### src/rtl/common_pkg.sv
// Shared types for the memory arbiter: FSM states, owner tags
// and the registered request bundle.
package common;

  localparam int ADDR_W = 32;
  localparam int DATA_W = 32;

  typedef enum logic [1:0] {
    IDLE,
    WAIT,
    RESP
  } arb_state_e;

  typedef enum logic [1:0] {
    OWN_NONE,
    OWN_I,
    OWN_D
  } mem_owner_e;

  typedef struct packed {
    logic              we;
    logic [3:0]        be;
    logic [ADDR_W-1:0] addr;
    logic [DATA_W-1:0] wdata;
  } mem_req_type;

endpackage

### src/rtl/mem_arbiter.sv
// Two-port (fetch/data) single-outstanding memory arbiter.
// Data wins by default; a fetch starved STARVE_LIMIT grants wins.
module mem_arbiter
  import common::*;
#(
  parameter int STARVE_LIMIT = 4
) (
  input  logic              clk,
  input  logic              reset,
  input  logic              imem_req,
  input  logic [ADDR_W-1:0] imem_addr,
  output logic              imem_gnt,
  output logic              imem_rvalid,
  output logic [DATA_W-1:0] imem_rdata,
  input  logic              dmem_req,
  input  logic              dmem_we,
  input  logic [3:0]        dmem_be,
  input  logic [ADDR_W-1:0] dmem_addr,
  input  logic [DATA_W-1:0] dmem_wdata,
  output logic              dmem_gnt,
  output logic              dmem_rvalid,
  output logic [DATA_W-1:0] dmem_rdata,
  output logic              mem_req,
  output logic              mem_we,
  output logic [3:0]        mem_be,
  output logic [ADDR_W-1:0] mem_addr,
  output logic [DATA_W-1:0] mem_wdata,
  input  logic              mem_ready,
  input  logic              mem_rvalid,
  input  logic [DATA_W-1:0] mem_rdata
);

  localparam int SW = $clog2(STARVE_LIMIT + 1);
  localparam logic [SW-1:0] LIM = SW'(STARVE_LIMIT);

  arb_state_e  state_q, state_d;
  mem_owner_e  owner_q, owner_d;
  mem_req_type req_q, req_d;
  logic [SW-1:0] starve_q, starve_d;
  logic pick_i;

  always_ff @(posedge clk or posedge reset) begin
    if (reset) begin
      state_q  <= IDLE;
      owner_q  <= OWN_NONE;
      req_q    <= '0;
      starve_q <= '0;
    end else begin
      state_q  <= state_d;
      owner_q  <= owner_d;
      req_q    <= req_d;
      starve_q <= starve_d;
    end
  end

  assign pick_i = imem_req && (!dmem_req || starve_q == LIM);

  always_comb begin
    state_d     = state_q;
    owner_d     = owner_q;
    req_d       = req_q;
    starve_d    = starve_q;
    imem_gnt    = 1'b0;
    dmem_gnt    = 1'b0;
    imem_rvalid = 1'b0;
    dmem_rvalid = 1'b0;
    imem_rdata  = '0;
    dmem_rdata  = '0;
    mem_req     = 1'b0;
    mem_we      = 1'b0;
    mem_be      = '0;
    mem_addr    = '0;
    mem_wdata   = '0;
    unique case (state_q)
      IDLE: begin
        // gnt is combinational, so mask it while reset holds IDLE
        if (!reset && (imem_req || dmem_req)) begin
          state_d = WAIT;
          if (pick_i) begin
            imem_gnt = 1'b1;
            owner_d  = OWN_I;
            req_d    = '{we: 1'b0, be: 4'hF,
                         addr: imem_addr, wdata: '0};
            starve_d = '0;
          end else begin
            dmem_gnt = 1'b1;
            owner_d  = OWN_D;
            req_d    = '{we: dmem_we, be: dmem_be,
                         addr: dmem_addr, wdata: dmem_wdata};
            if (!imem_req)
              starve_d = '0;
            else if (starve_q != LIM)
              starve_d = starve_q + SW'(1);
          end
        end
      end
      WAIT: begin
        mem_req   = 1'b1;
        mem_we    = req_q.we;
        mem_be    = req_q.be;
        mem_addr  = req_q.addr;
        mem_wdata = req_q.wdata;
        if (mem_ready) state_d = RESP;
      end
      RESP: begin
        if (mem_rvalid) begin
          if (owner_q == OWN_I) begin
            imem_rvalid = 1'b1;
            imem_rdata  = mem_rdata;
          end
          if (owner_q == OWN_D) begin
            dmem_rvalid = 1'b1;
            dmem_rdata  = mem_rdata;
          end
          state_d = IDLE;
          owner_d = OWN_NONE;
          req_d   = '0;
        end
      end
      default: state_d = IDLE;
    endcase
  end

endmodule

### config.mk
export PLATFORM = asap7
export DESIGN_NAME = mem_arbiter
export DESIGN_NICKNAME = d
export VERILOG_FILES = /design/src/rtl/common_pkg.sv /design/src/rtl/mem_arbiter.sv
export SDC_FILE = /design/constraint.sdc
export NUM_CORES = 1
export LEC_CHECK = 0
export BUFFER_PORTS_ARGS = -buffer_cell BUFx2_ASAP7_75t_R
export CAP_MARGIN = 10
export CORE_MARGIN = 1.2
export CORE_UTILIZATION = 38
export CORNER = BC
export DETAILED_ROUTE_END_ITERATION = 10
export PLACE_DENSITY = 0.68
export SETUP_SLACK_MARGIN = 10.0
export SYNTH_ARGS = -nofsm -noshare
export SYNTH_HDL_FRONTEND = slang
export SYNTH_SLANG_ARGS = --single-unit
### constraint.sdc
# times in ps, capacitances in fF
create_clock -name clk -period 260 [get_ports clk]
set_input_delay 13 -clock clk [delete_from_list [all_inputs] [get_ports clk]]
set_output_delay 13 -clock clk [all_outputs]
set_load 10 [all_outputs]
==> key figures, run 1 <==
Run status
  – Outcome: finished clean

STA
  – Max Freq: between 4 and 5 GHz
  – Fin crit period: 244 ps
  – Post-route setup TNS: 0 ps
  – Hold Violations, Final: 0
  – Unrepaired setup endpoints after global routing: no
  – Endpoints failing setup: 0
  – Clk_skew: ~2.7 ps
  – Period Utilization, post-route: a little over nine tenths
  – Fin. max-slew vios: 0
  – Max-slew headroom: 62.2%
  – Slew @ Worst Pin: 121 ps

Final layout
  – Nets: 1110
  – ANT cells: 0
  – Highest-count cells in the layout ignoring fill and taps: 410 x BUFx2, 98 x AND2x2, 78 x INVx1, 76 x DFFASRHQNx1, 76 x TIEHIx1
  – Area growth syn-to-layout: 54.1%
  – Footprint of the multi-input gates: 29.5 um^2
  – Register area: 28.8 um^2
  – Layout cell share with drive strength beyond 1: 58.5%
  – Fill cells: 898
  – Most common cell after layout, fill and taps aside: BUFx2

Placed design
  – Final GP Congestion: approximately 0.56
  – Number of port buffers: 276
  – Hpwl dp: 1.57 mm

Floorplanning
  – I/O pin total: 277
  – FP Rows: 48
  – Die Width: 15.6 um
  – Core Area: around 170 um^2
  – Total Die Area: 242 um^2
  – Die H: 15.6 um
  – Starting Density: between 30 and 40%

Global route
  – First-pass GRT wire length: about 3.3 mm
  – Largest net degree at the start of global routing: 75
  – Global route total overflow: 0
  – All-Layer GR Usage: between 10% and 20%
  – Vias in the first global route: 6467

Drt
  – WL/cell: 2.05 um
  – DR DRC count: 0
  – DR pass1 iterations: 4
  – Vias: between 6000 and 7000
  – Via density: 6.30
  – DRT iter0 DRCs: ~170
  – Final wirelength: 2.19 mm
  – Post-route ant nets: 0

Clock tree
  – CTS tree: done
  – CTS Sinks: 76
  – Clk Latency, worst-skew pair: 47 ps
  – TritonCTS Buffers: 9
  – Max Root-Sink Buffers: 2
  – H-tree levels: 3
  – Root buf cell: BUFx4
  – Reg clk slew, reported paths: 18 ps

Worst setup path
  – Crit path arrival time: 231 ps
  – Worst-path cell chain: INVx1 > AND3x1 > AND3x1 > BUFx5 > AND2x2 > BUFx2
  – Element type at the critical path start: flip-flop
  – Kind of critical path: flip-flop to output pin
  – Crit path capture type: output pin
  – Top cell by count, worst path: AND3x1
  – CP max FO: 33
  – R2R Setup Slk: 29 ps
  – CP required: 247 ps
  – Critical Path Max Stage Delay: 50 ps
  – CP max stage cell: DFFASRHQNx1

Power and ir drop
  – P per Cell Area: 25000 nW/um^2
  – Share of total power in the clock network: 11.4%
  – Leak Pwr: 53.8 nW
  – Final Power: 2.54 mW
  – Reg power frac: 31.2%
  – Combinational power share: between 50% and 60%
  – Pint: 1.39 mW
  – VDD IR-drop max: 5.25 mV
  – Net switching power: between 1 and 1.5 mW
  – Switching fraction of total power: 45.4%

Synthesis
  – Synth area leader: DFFASRHQNx1
  – Top post-synthesis cells by area: DFFASRHQNx1 44%, AND2x2 13%, AND3x1 9.8%, AO32x1 6.2%, AO21x1 5.6%
  – Seq/Total Area, Yosys: 43.8%
  – Post-Syn Area: about 66 um^2
  – Syn_area_per_cell: about 0.13 um^2
  – Synth top area share: 43.8%
  – Synth warn: 1
  – Gate Count Post-Synth: 506
  – Synth cell types: 21
  – Yosys reg bits: 76

Hold path
  – Hold Path Class: input pin to flip-flop

Flow run
  – Max Cap Viol: 0
-- cell usage after synthesis, drive strengths merged --
master     instances
DFFASRHQN         76
AO21              42
AO32              35
AND4               2
XOR2               1
NOR3               1
OA21               6
TIEHI              1
AND3              74
AND2              98
OAI21              2
NAND2              3
BUF               48
OR3                2
AO22              32
NOR2               3
INV               80
-- state kept, by name, summed over array words and instances, names as in the netlist --
signal,count
req_q,69
starve_q,3
owner_q,2
state_q,2
-- final timing paths --
path,cells past startpoint,endpoint,startpoint
setup / recovery,6,dmem_rdata[17],state_q[1]
hold reg to reg,2,req_q[13],req_q[13]
max in group asynchronous,4,req_q[52],reset
setup reg to reg,7,req_q[43],starve_q[0]
hold / removal,4,req_q[60],imem_addr[28]
min in group asynchronous,3,req_q[28],reset
-- cell families (layout without fill, tap and decap cells) --
family                 Yosys count  after routing  share of synthesized area [%]
other                            1             76                         0.0665
flip-flops                      76             76                           43.8
AO/OA/AOI/OAI                  117            117                           19.9
XOR/XNOR                         1              1                          0.244
AND/OR/NAND/NOR                183            183                           24.5
buffers and inverters          128            522                           11.5
-- power by group through the flow --
stage | combinational [mW] | clock [mW] | sequential [mW]
after floorplan | 1.16 | 0 | 0.793
after global placement | 1.38 | 0 | 0.801
after detailed placement | 1.39 | 0 | 0.805
after CTS | 1.44 | 0.292 | 0.792
after global routing | 1.51 | 0.306 | 0.802
final | 1.46 | 0.289 | 0.792
-- metrics by stage --
stage	std cells	instance area, um^2	setup WS, ps	hold slack, ps	utilization [%]
final	1071	101	16.4	2.19	59.8
after global routing	1071	101	10.1	0.0751	59.8
after CTS	1045	99.3	12.9	0.152	58.6
after detailed placement	918	89.4	51.5	29.3	52.8
after global placement	918	89.4	54.4	29.1	52.8
after floorplan	581	69.0	61.5	15.3	-
-- final cells by class --
class / instances / share of cell area (%)
Clock buffer: 14 / 1.52
Multi-Input combinational cell: 301 / 29.1
Sequential cell: 76 / 28.4
Tie cell: 76 / 3.28
Inverter: 80 / 3.48
Clock inverter: 1 / 0.0719
Tap cell: 96 / 2.76
Timing Repair Buffer: 427 / 31.4
-- worst max-delay path: cells and delay by family (launching register included) --
kind	cells	cell delay [ps]
flops	1	50
buf+inv	3	61
simple gates	3	66
-- metal layers --
metal / up-vias / wire [um] / share of wire (%) / GRT usage, %
M2: 3491 / 713 / 33 / 21.0
M1: 2545 / - / - / -
M7: - / 0 / 0 / 0
M5: 0 / 140 / 6.4 / 4.03
M6: 0 / 0 / 0 / 0
M4: 150 / 293 / 13 / 5.12
M3: 564 / 1050 / 48 / 20.9
-- timing repair --
| item | in CTS | in global routing |
|---|---|---|
| gates resized for setup | 2 | 9 |
| gates cloned | 0 | 0 |
| endpoints found under the hold margin | 107 | 19 |
| endpoints found under the setup margin | 44 | 55 |
| setup buffers | 1 | 0 |
| hold buffers | 111 | 26 |
Power figures use the tool's default switching activity.
==> inputs of run 2 (changes only) <==
Settings changed: PLACE_DENSITY 0.68 to 0.71.
Clock period 260 ps to 205 ps, I/O delays scaled along.
==> key figures, run 2 (synthesis results as in run 1) <==
Run status
  – Outcome: finished with violations
  – Failing checks: setup timing

Drt
  – Via density: between 6 and 7
  – DR pass1 iterations: 4
  – Vias: 7515
  – Post-route ant nets: 0
  – DRT iter0 DRCs: 229
  – DR DRC count: 0
  – M3 routed WL: 1.30 mm
  – Final wirelength: 2.60 mm
  – M4 Wirelength: about 340 um
  – WL/cell: approximately 2.2 um
  – M2 Routed Length: about 800 um

Final layout
  – Highest-count cells in the layout ignoring fill and taps: 352 x BUFx2, 111 x BUFx6f, 76 x INVx1, 76 x DFFASRHQNx1, 76 x TIEHIx1
  – ANT cells: 0
  – Most flop-heavy register: req_q
  – Max reg flops: 69
  – Fin cells: 1184
  – Footprint of the multi-input gates: approximately 31 um^2
  – Register area: 28.8 um^2
  – Largest registers: req_q (69), starve_q (3)
  – Layout cell share with drive strength beyond 1: 63.4%
  – Fill cells: 728
  – Most common cell after layout, fill and taps aside: BUFx2
  – Area growth syn-to-layout: 90.9%
  – Nets: 1222

STA
  – Max Freq: 4.60 GHz
  – Post-route setup TNS: -999 ps
  – Fin crit period: 217 ps
  – Max-slew headroom: 67.8%
  – Fin. max-slew vios: 0
  – Slew @ Worst Pin: roughly 100 ps
  – Endpoints failing setup: 149
  – Unrepaired setup endpoints after global routing: yes
  – Hold Violations, Final: 0
  – Final WS setup: -12.4 ps
  – Period Utilization, post-route: 106%
  – Clk_skew: 2.50 ps

Clock tree
  – H-tree levels: 3
  – CTS tree: done
  – TritonCTS Buffers: 9
  – CTS Sinks: 76
  – Clk Latency, worst-skew pair: 48 ps
  – Root buf cell: BUFx4
  – Max Root-Sink Buffers: 2
  – Reg clk slew, reported paths: 19 ps

Placed design
  – Placed Cells: ~920
  – Dpl ws: 21.8 ps
  – Final GP Congestion: about 0.57
  – Hpwl dp: 1.46 mm
  – Number of port buffers: 276

Floorplanning
  – Total Die Area: 242 um^2
  – Starting Density: 38.8%
  – Die H: 15.6 um
  – Die Width: 15.6 um
  – FP Rows: 48
  – Core Area: 169 um^2
  – I/O pin total: about 280

Worst setup path
  – CP max FO: 9
  – CP required: 195 ps
  – Crit path capture type: output pin
  – Kind of critical path: flip-flop to output pin
  – Crit path arrival time: between 200 and 250 ps
  – Element type at the critical path start: flip-flop

Global route
  – All-Layer GR Usage: 11.7%
  – Largest net degree at the start of global routing: 57
  – Global route total overflow: 0
  – First-pass GRT wire length: 3.63 mm
  – Vias in the first global route: 6837

Power and ir drop
  – VDD IR-drop max: around 8.2 mV
  – Final Power: ~3.8 mW
  – Leak Pwr: 84.7 nW
  – P per Cell Area: about 30000 nW/um^2

Flow run
  – Max Cap Viol: 0

Hold path
  – Hold Path Class: input pin to flip-flop
[run 2: power by group]
group          leakage, nW  internal, mW  total, mW  switching (mW)
combinational         74.9          1.06       2.37            1.31
sequential            8.44         0.905      0.995          0.0908
clock                 1.36         0.163      0.386           0.223
[run 2: metal layers]
layer | vias up | share of wire [%] | GRT usage (%)
M4 | 162 | 13 | 4.32
M7 | - | 0 | 0
M6 | 0 | 0 | 0
M2 | 3901 | 31 | 23.5
M5 | 0 | 6.1 | 4.86
M3 | 682 | 50 | 24.4
M1 | 2770 | - | -
[run 2: timing repair]
item | in CTS | in global routing
endpoints found under the hold margin | 98 | 22
cloned | 5 | 9
gates resized for setup | 322 | 157
setup buffers | 8 | 9
setup endpoints to repair | 138 | 196
pin swaps | 10 | 11
hold buffers | 191 | 22
[run 2: cell type report]
type	instances	area share (%)
well taps	96	2.23
clock buffers	11	0.975
inverters	80	2.88
repair buffers	539	42.7
tie cells	76	2.65
flip-flops and latches	76	22.9
multi-input cells	301	24.9
clock inverters	5	0.732
[run 2: critical path, cell delays in order, from the launching register on]
cell	delay (ps)
DFFASRHQNx1	51
BUFx3	21
INVx6	11
BUFx3	17
BUFx12f	13
AND3x1	22
BUFx6f	18
[run 2: final timing paths]
kind | start | endpoint | slack [ps] | depth (start not counted)
worst max register to register | state_q[1] | req_q[7] | -11 | 7
worst max-delay path | state_q[0] | mem_wdata[21] | -12 | 6
min in group asynchronous | reset | starve_q[2] | 5 | 4
worst min-delay path | dmem_req | starve_q[1] | 2 | 4
max in group asynchronous | reset | req_q[6] | 131 | 5
worst min register to register | req_q[4] | req_q[4] | 46 | 2
[run 2: stage by stage]
| step | hold slack [ps] | area (um^2) | utilization (%) |
|---|---|---|---|
| after floorplan | 12.6 | 69.1 | - |
| after global placement | 26.4 | 90.1 | 53.2 |
| after detailed placement | 26.6 | 90.1 | 53.2 |
| after CTS | -2.84 | 116 | 68.2 |
| after global routing | 1.25 | 126 | 74.1 |
| final | 1.98 | 126 | 74.1 |
==> inputs of run 3 (changes only) <==
Clock period 205 ps to 195 ps, I/O delays scaled along.
==> key figures, run 3 (synthesis results as in run 1) <==
Floorplanning
  – Die Width: between 15 and 20 um
  – FP Rows: 48
  – Core Area: 169 um^2
  – Total Die Area: 242 um^2
  – Starting Density: roughly two fifths
  – I/O pin total: 277
  – Die H: between 15 and 20 um

Clock tree
  – H-tree levels: 3
  – Root buf cell: BUFx4
  – CTS tree: done
  – Reg clk slew, reported paths: approximately 16 ps
  – Max Root-Sink Buffers: 2
  – Clk Latency, worst-skew pair: between 40 and 50 ps
  – CTS Sinks: 76
  – TritonCTS Buffers: 9

Final layout
  – Nets: approximately 1200
  – Footprint of the multi-input gates: 32.3 um^2
  – Highest-count cells in the layout ignoring fill and taps: 349 x BUFx2, 111 x BUFx6f, 78 x INVx1, 76 x DFFASRHQNx1, 76 x TIEHIx1
  – Largest registers: req_q (69), starve_q (3)
  – ANT cells: 0
  – Layout cell share with drive strength beyond 1: 64.5%
  – Max reg flops: 69
  – Register area: 28.8 um^2
  – Fill cells: around 710
  – Final instance area: 129 um^2
  – Area growth syn-to-layout: 95.6%
  – Most common cell after layout, fill and taps aside: BUFx2
  – Most flop-heavy register: req_q

Global route
  – All-Layer GR Usage: 12.1%
  – Most Crowded Layer GR: M3
  – First-pass GRT wire length: about 3.7 mm
  – Global route total overflow: 0
  – Vias in the first global route: 7042
  – Grt M3 use: 25.5%
  – M2 usage: around 24%
  – Largest net degree at the start of global routing: 57
  – GR Util M4: under 10%

STA
  – Max Freq: 4.50 GHz
  – Final WS setup: -27.4 ps
  – Fin crit period: 222 ps
  – Max-slew headroom: 71.1%
  – Slew @ Worst Pin: just over 90 ps
  – Fin. max-slew vios: 0
  – Clk_skew: 2.31 ps
  – Endpoints failing setup: 187
  – Hold Violations, Final: 0
  – Period Utilization, post-route: 114%
  – Unrepaired setup endpoints after global routing: yes

Placed design
  – Hpwl dp: 1.49 mm
  – Dpl ws: approximately 12 ps
  – Number of port buffers: 276
  – Placed instance area: 90.1 um^2
  – Final GP Congestion: between 0.5 and 0.6

Drt
  – Post-route ant nets: 0
  – DR DRC count: 0
  – Via density: 6.56
  – Vias: 7781
  – DR pass1 iterations: 5
  – DRT iter0 DRCs: 213
  – Final wirelength: around 2.8 mm
  – WL/cell: roughly 2.4 um

Worst setup path
  – Bufs and invs on worst path: 3
  – Crit path arrival time: 213 ps
  – CP max FO: 46
  – Element type at the critical path start: flip-flop
  – Crit path capture type: output pin
  – Kind of critical path: flip-flop to output pin
  – CP max stage cell: DFFASRHQNx1
  – CP delay by family, top: buffers and inverters
  – CP required: 185 ps
  – Critical Path Max Stage Delay: 50 ps
  – Worst-path cell chain: INVx1 > BUFx10 > AND3x4 > BUFx12f

Power and ir drop
  – Pint: approximately 2.3 mW
  – P per Cell Area: 31500 nW/um^2
  – Reg power frac: between 20 and 30%
  – VDD IR-drop max: roughly 9.6 mV
  – Leak Pwr: 91.2 nW
  – Combinational power share: 64.8%
  – Share of total power in the clock network: 9.3%
  – Switching fraction of total power: 42.4%
  – Net switching power: 1.72 mW

Flow run
  – Max Cap Viol: 0

Hold path
  – Hold Path Class: input pin to flip-flop

Run status
  – Failing checks: setup timing
  – Outcome: finished with violations
-- run 3: layer usage --
layer | part of all wire [%] | wire length (um)
M2 | 31 | 867
M6 | 0 | 0
M7 | 0 | 0
M3 | 52 | 1470
M4 | 12 | 335
M5 | 5.0 | 140
-- run 3: path summary, 6_finish.rpt --
path	startpoint	end	slack, ps	cells past startpoint
worst max-delay path	state_q[0]	mem_wdata[31]	-27	4
worst min register to register	req_q[6]	req_q[6]	46	2
worst max register to register	state_q[1]	req_q[4]	-7	9
min in group asynchronous	reset	starve_q[1]	9	4
max in group asynchronous	reset	req_q[40]	125	5
worst min-delay path	imem_addr[31]	req_q[63]	2	4
-- run 3: layout make-up --
type / count / area share, %
flip-flops and latches: 76 / 22.4
repair buffers: 541 / 43.8
well taps: 96 / 2.18
clock inverters: 1 / 0.0567
tie cells: 76 / 2.58
multi-input cells: 302 / 25.1
inverters: 80 / 2.74
clock buffers: 15 / 1.18
-- run 3: timing repair --
item,in CTS,in global routing
hold buffers,191,15
endpoints found under the hold margin,96,15
pin swaps,11,66
endpoints found under the setup margin,138,211
gates resized for setup,377,171
cloned,7,17
setup buffers,5,13
-- run 3: metrics by stage --
step | instances | util [%] | hold slack [ps] | power (mW) | setup TNS, ps
floorplan | 581 | - | 12.1 | 2.60 | 0
global placement | 924 | 53.2 | 25.9 | 2.93 | 0
detailed placement | 924 | 53.2 | 26.1 | 2.94 | 0
CTS | 1143 | 69.4 | -1.34 | 3.62 | -1215
global route | 1187 | 75.9 | 0.249 | 4.14 | -2972
finish | 1187 | 75.9 | 2.16 | 4.05 | -2056
-- run 3: worst min-delay path, stage by stage --
cell	delay, ps
BUFx2	10
AND2x2	13
AO21x1	13
AO22x2	15
-- run 3: power by group through the flow --
stage	registers, mW	logic (mW)	clock network [mW]
2_1_floorplan	1.06	1.54	0
3_3_place_gp	1.06	1.88	0
3_5_place_dp	1.06	1.88	0
4_1_cts	1.05	2.20	0.380
5_1_grt	1.06	2.69	0.399
6_report	1.05	2.62	0.378
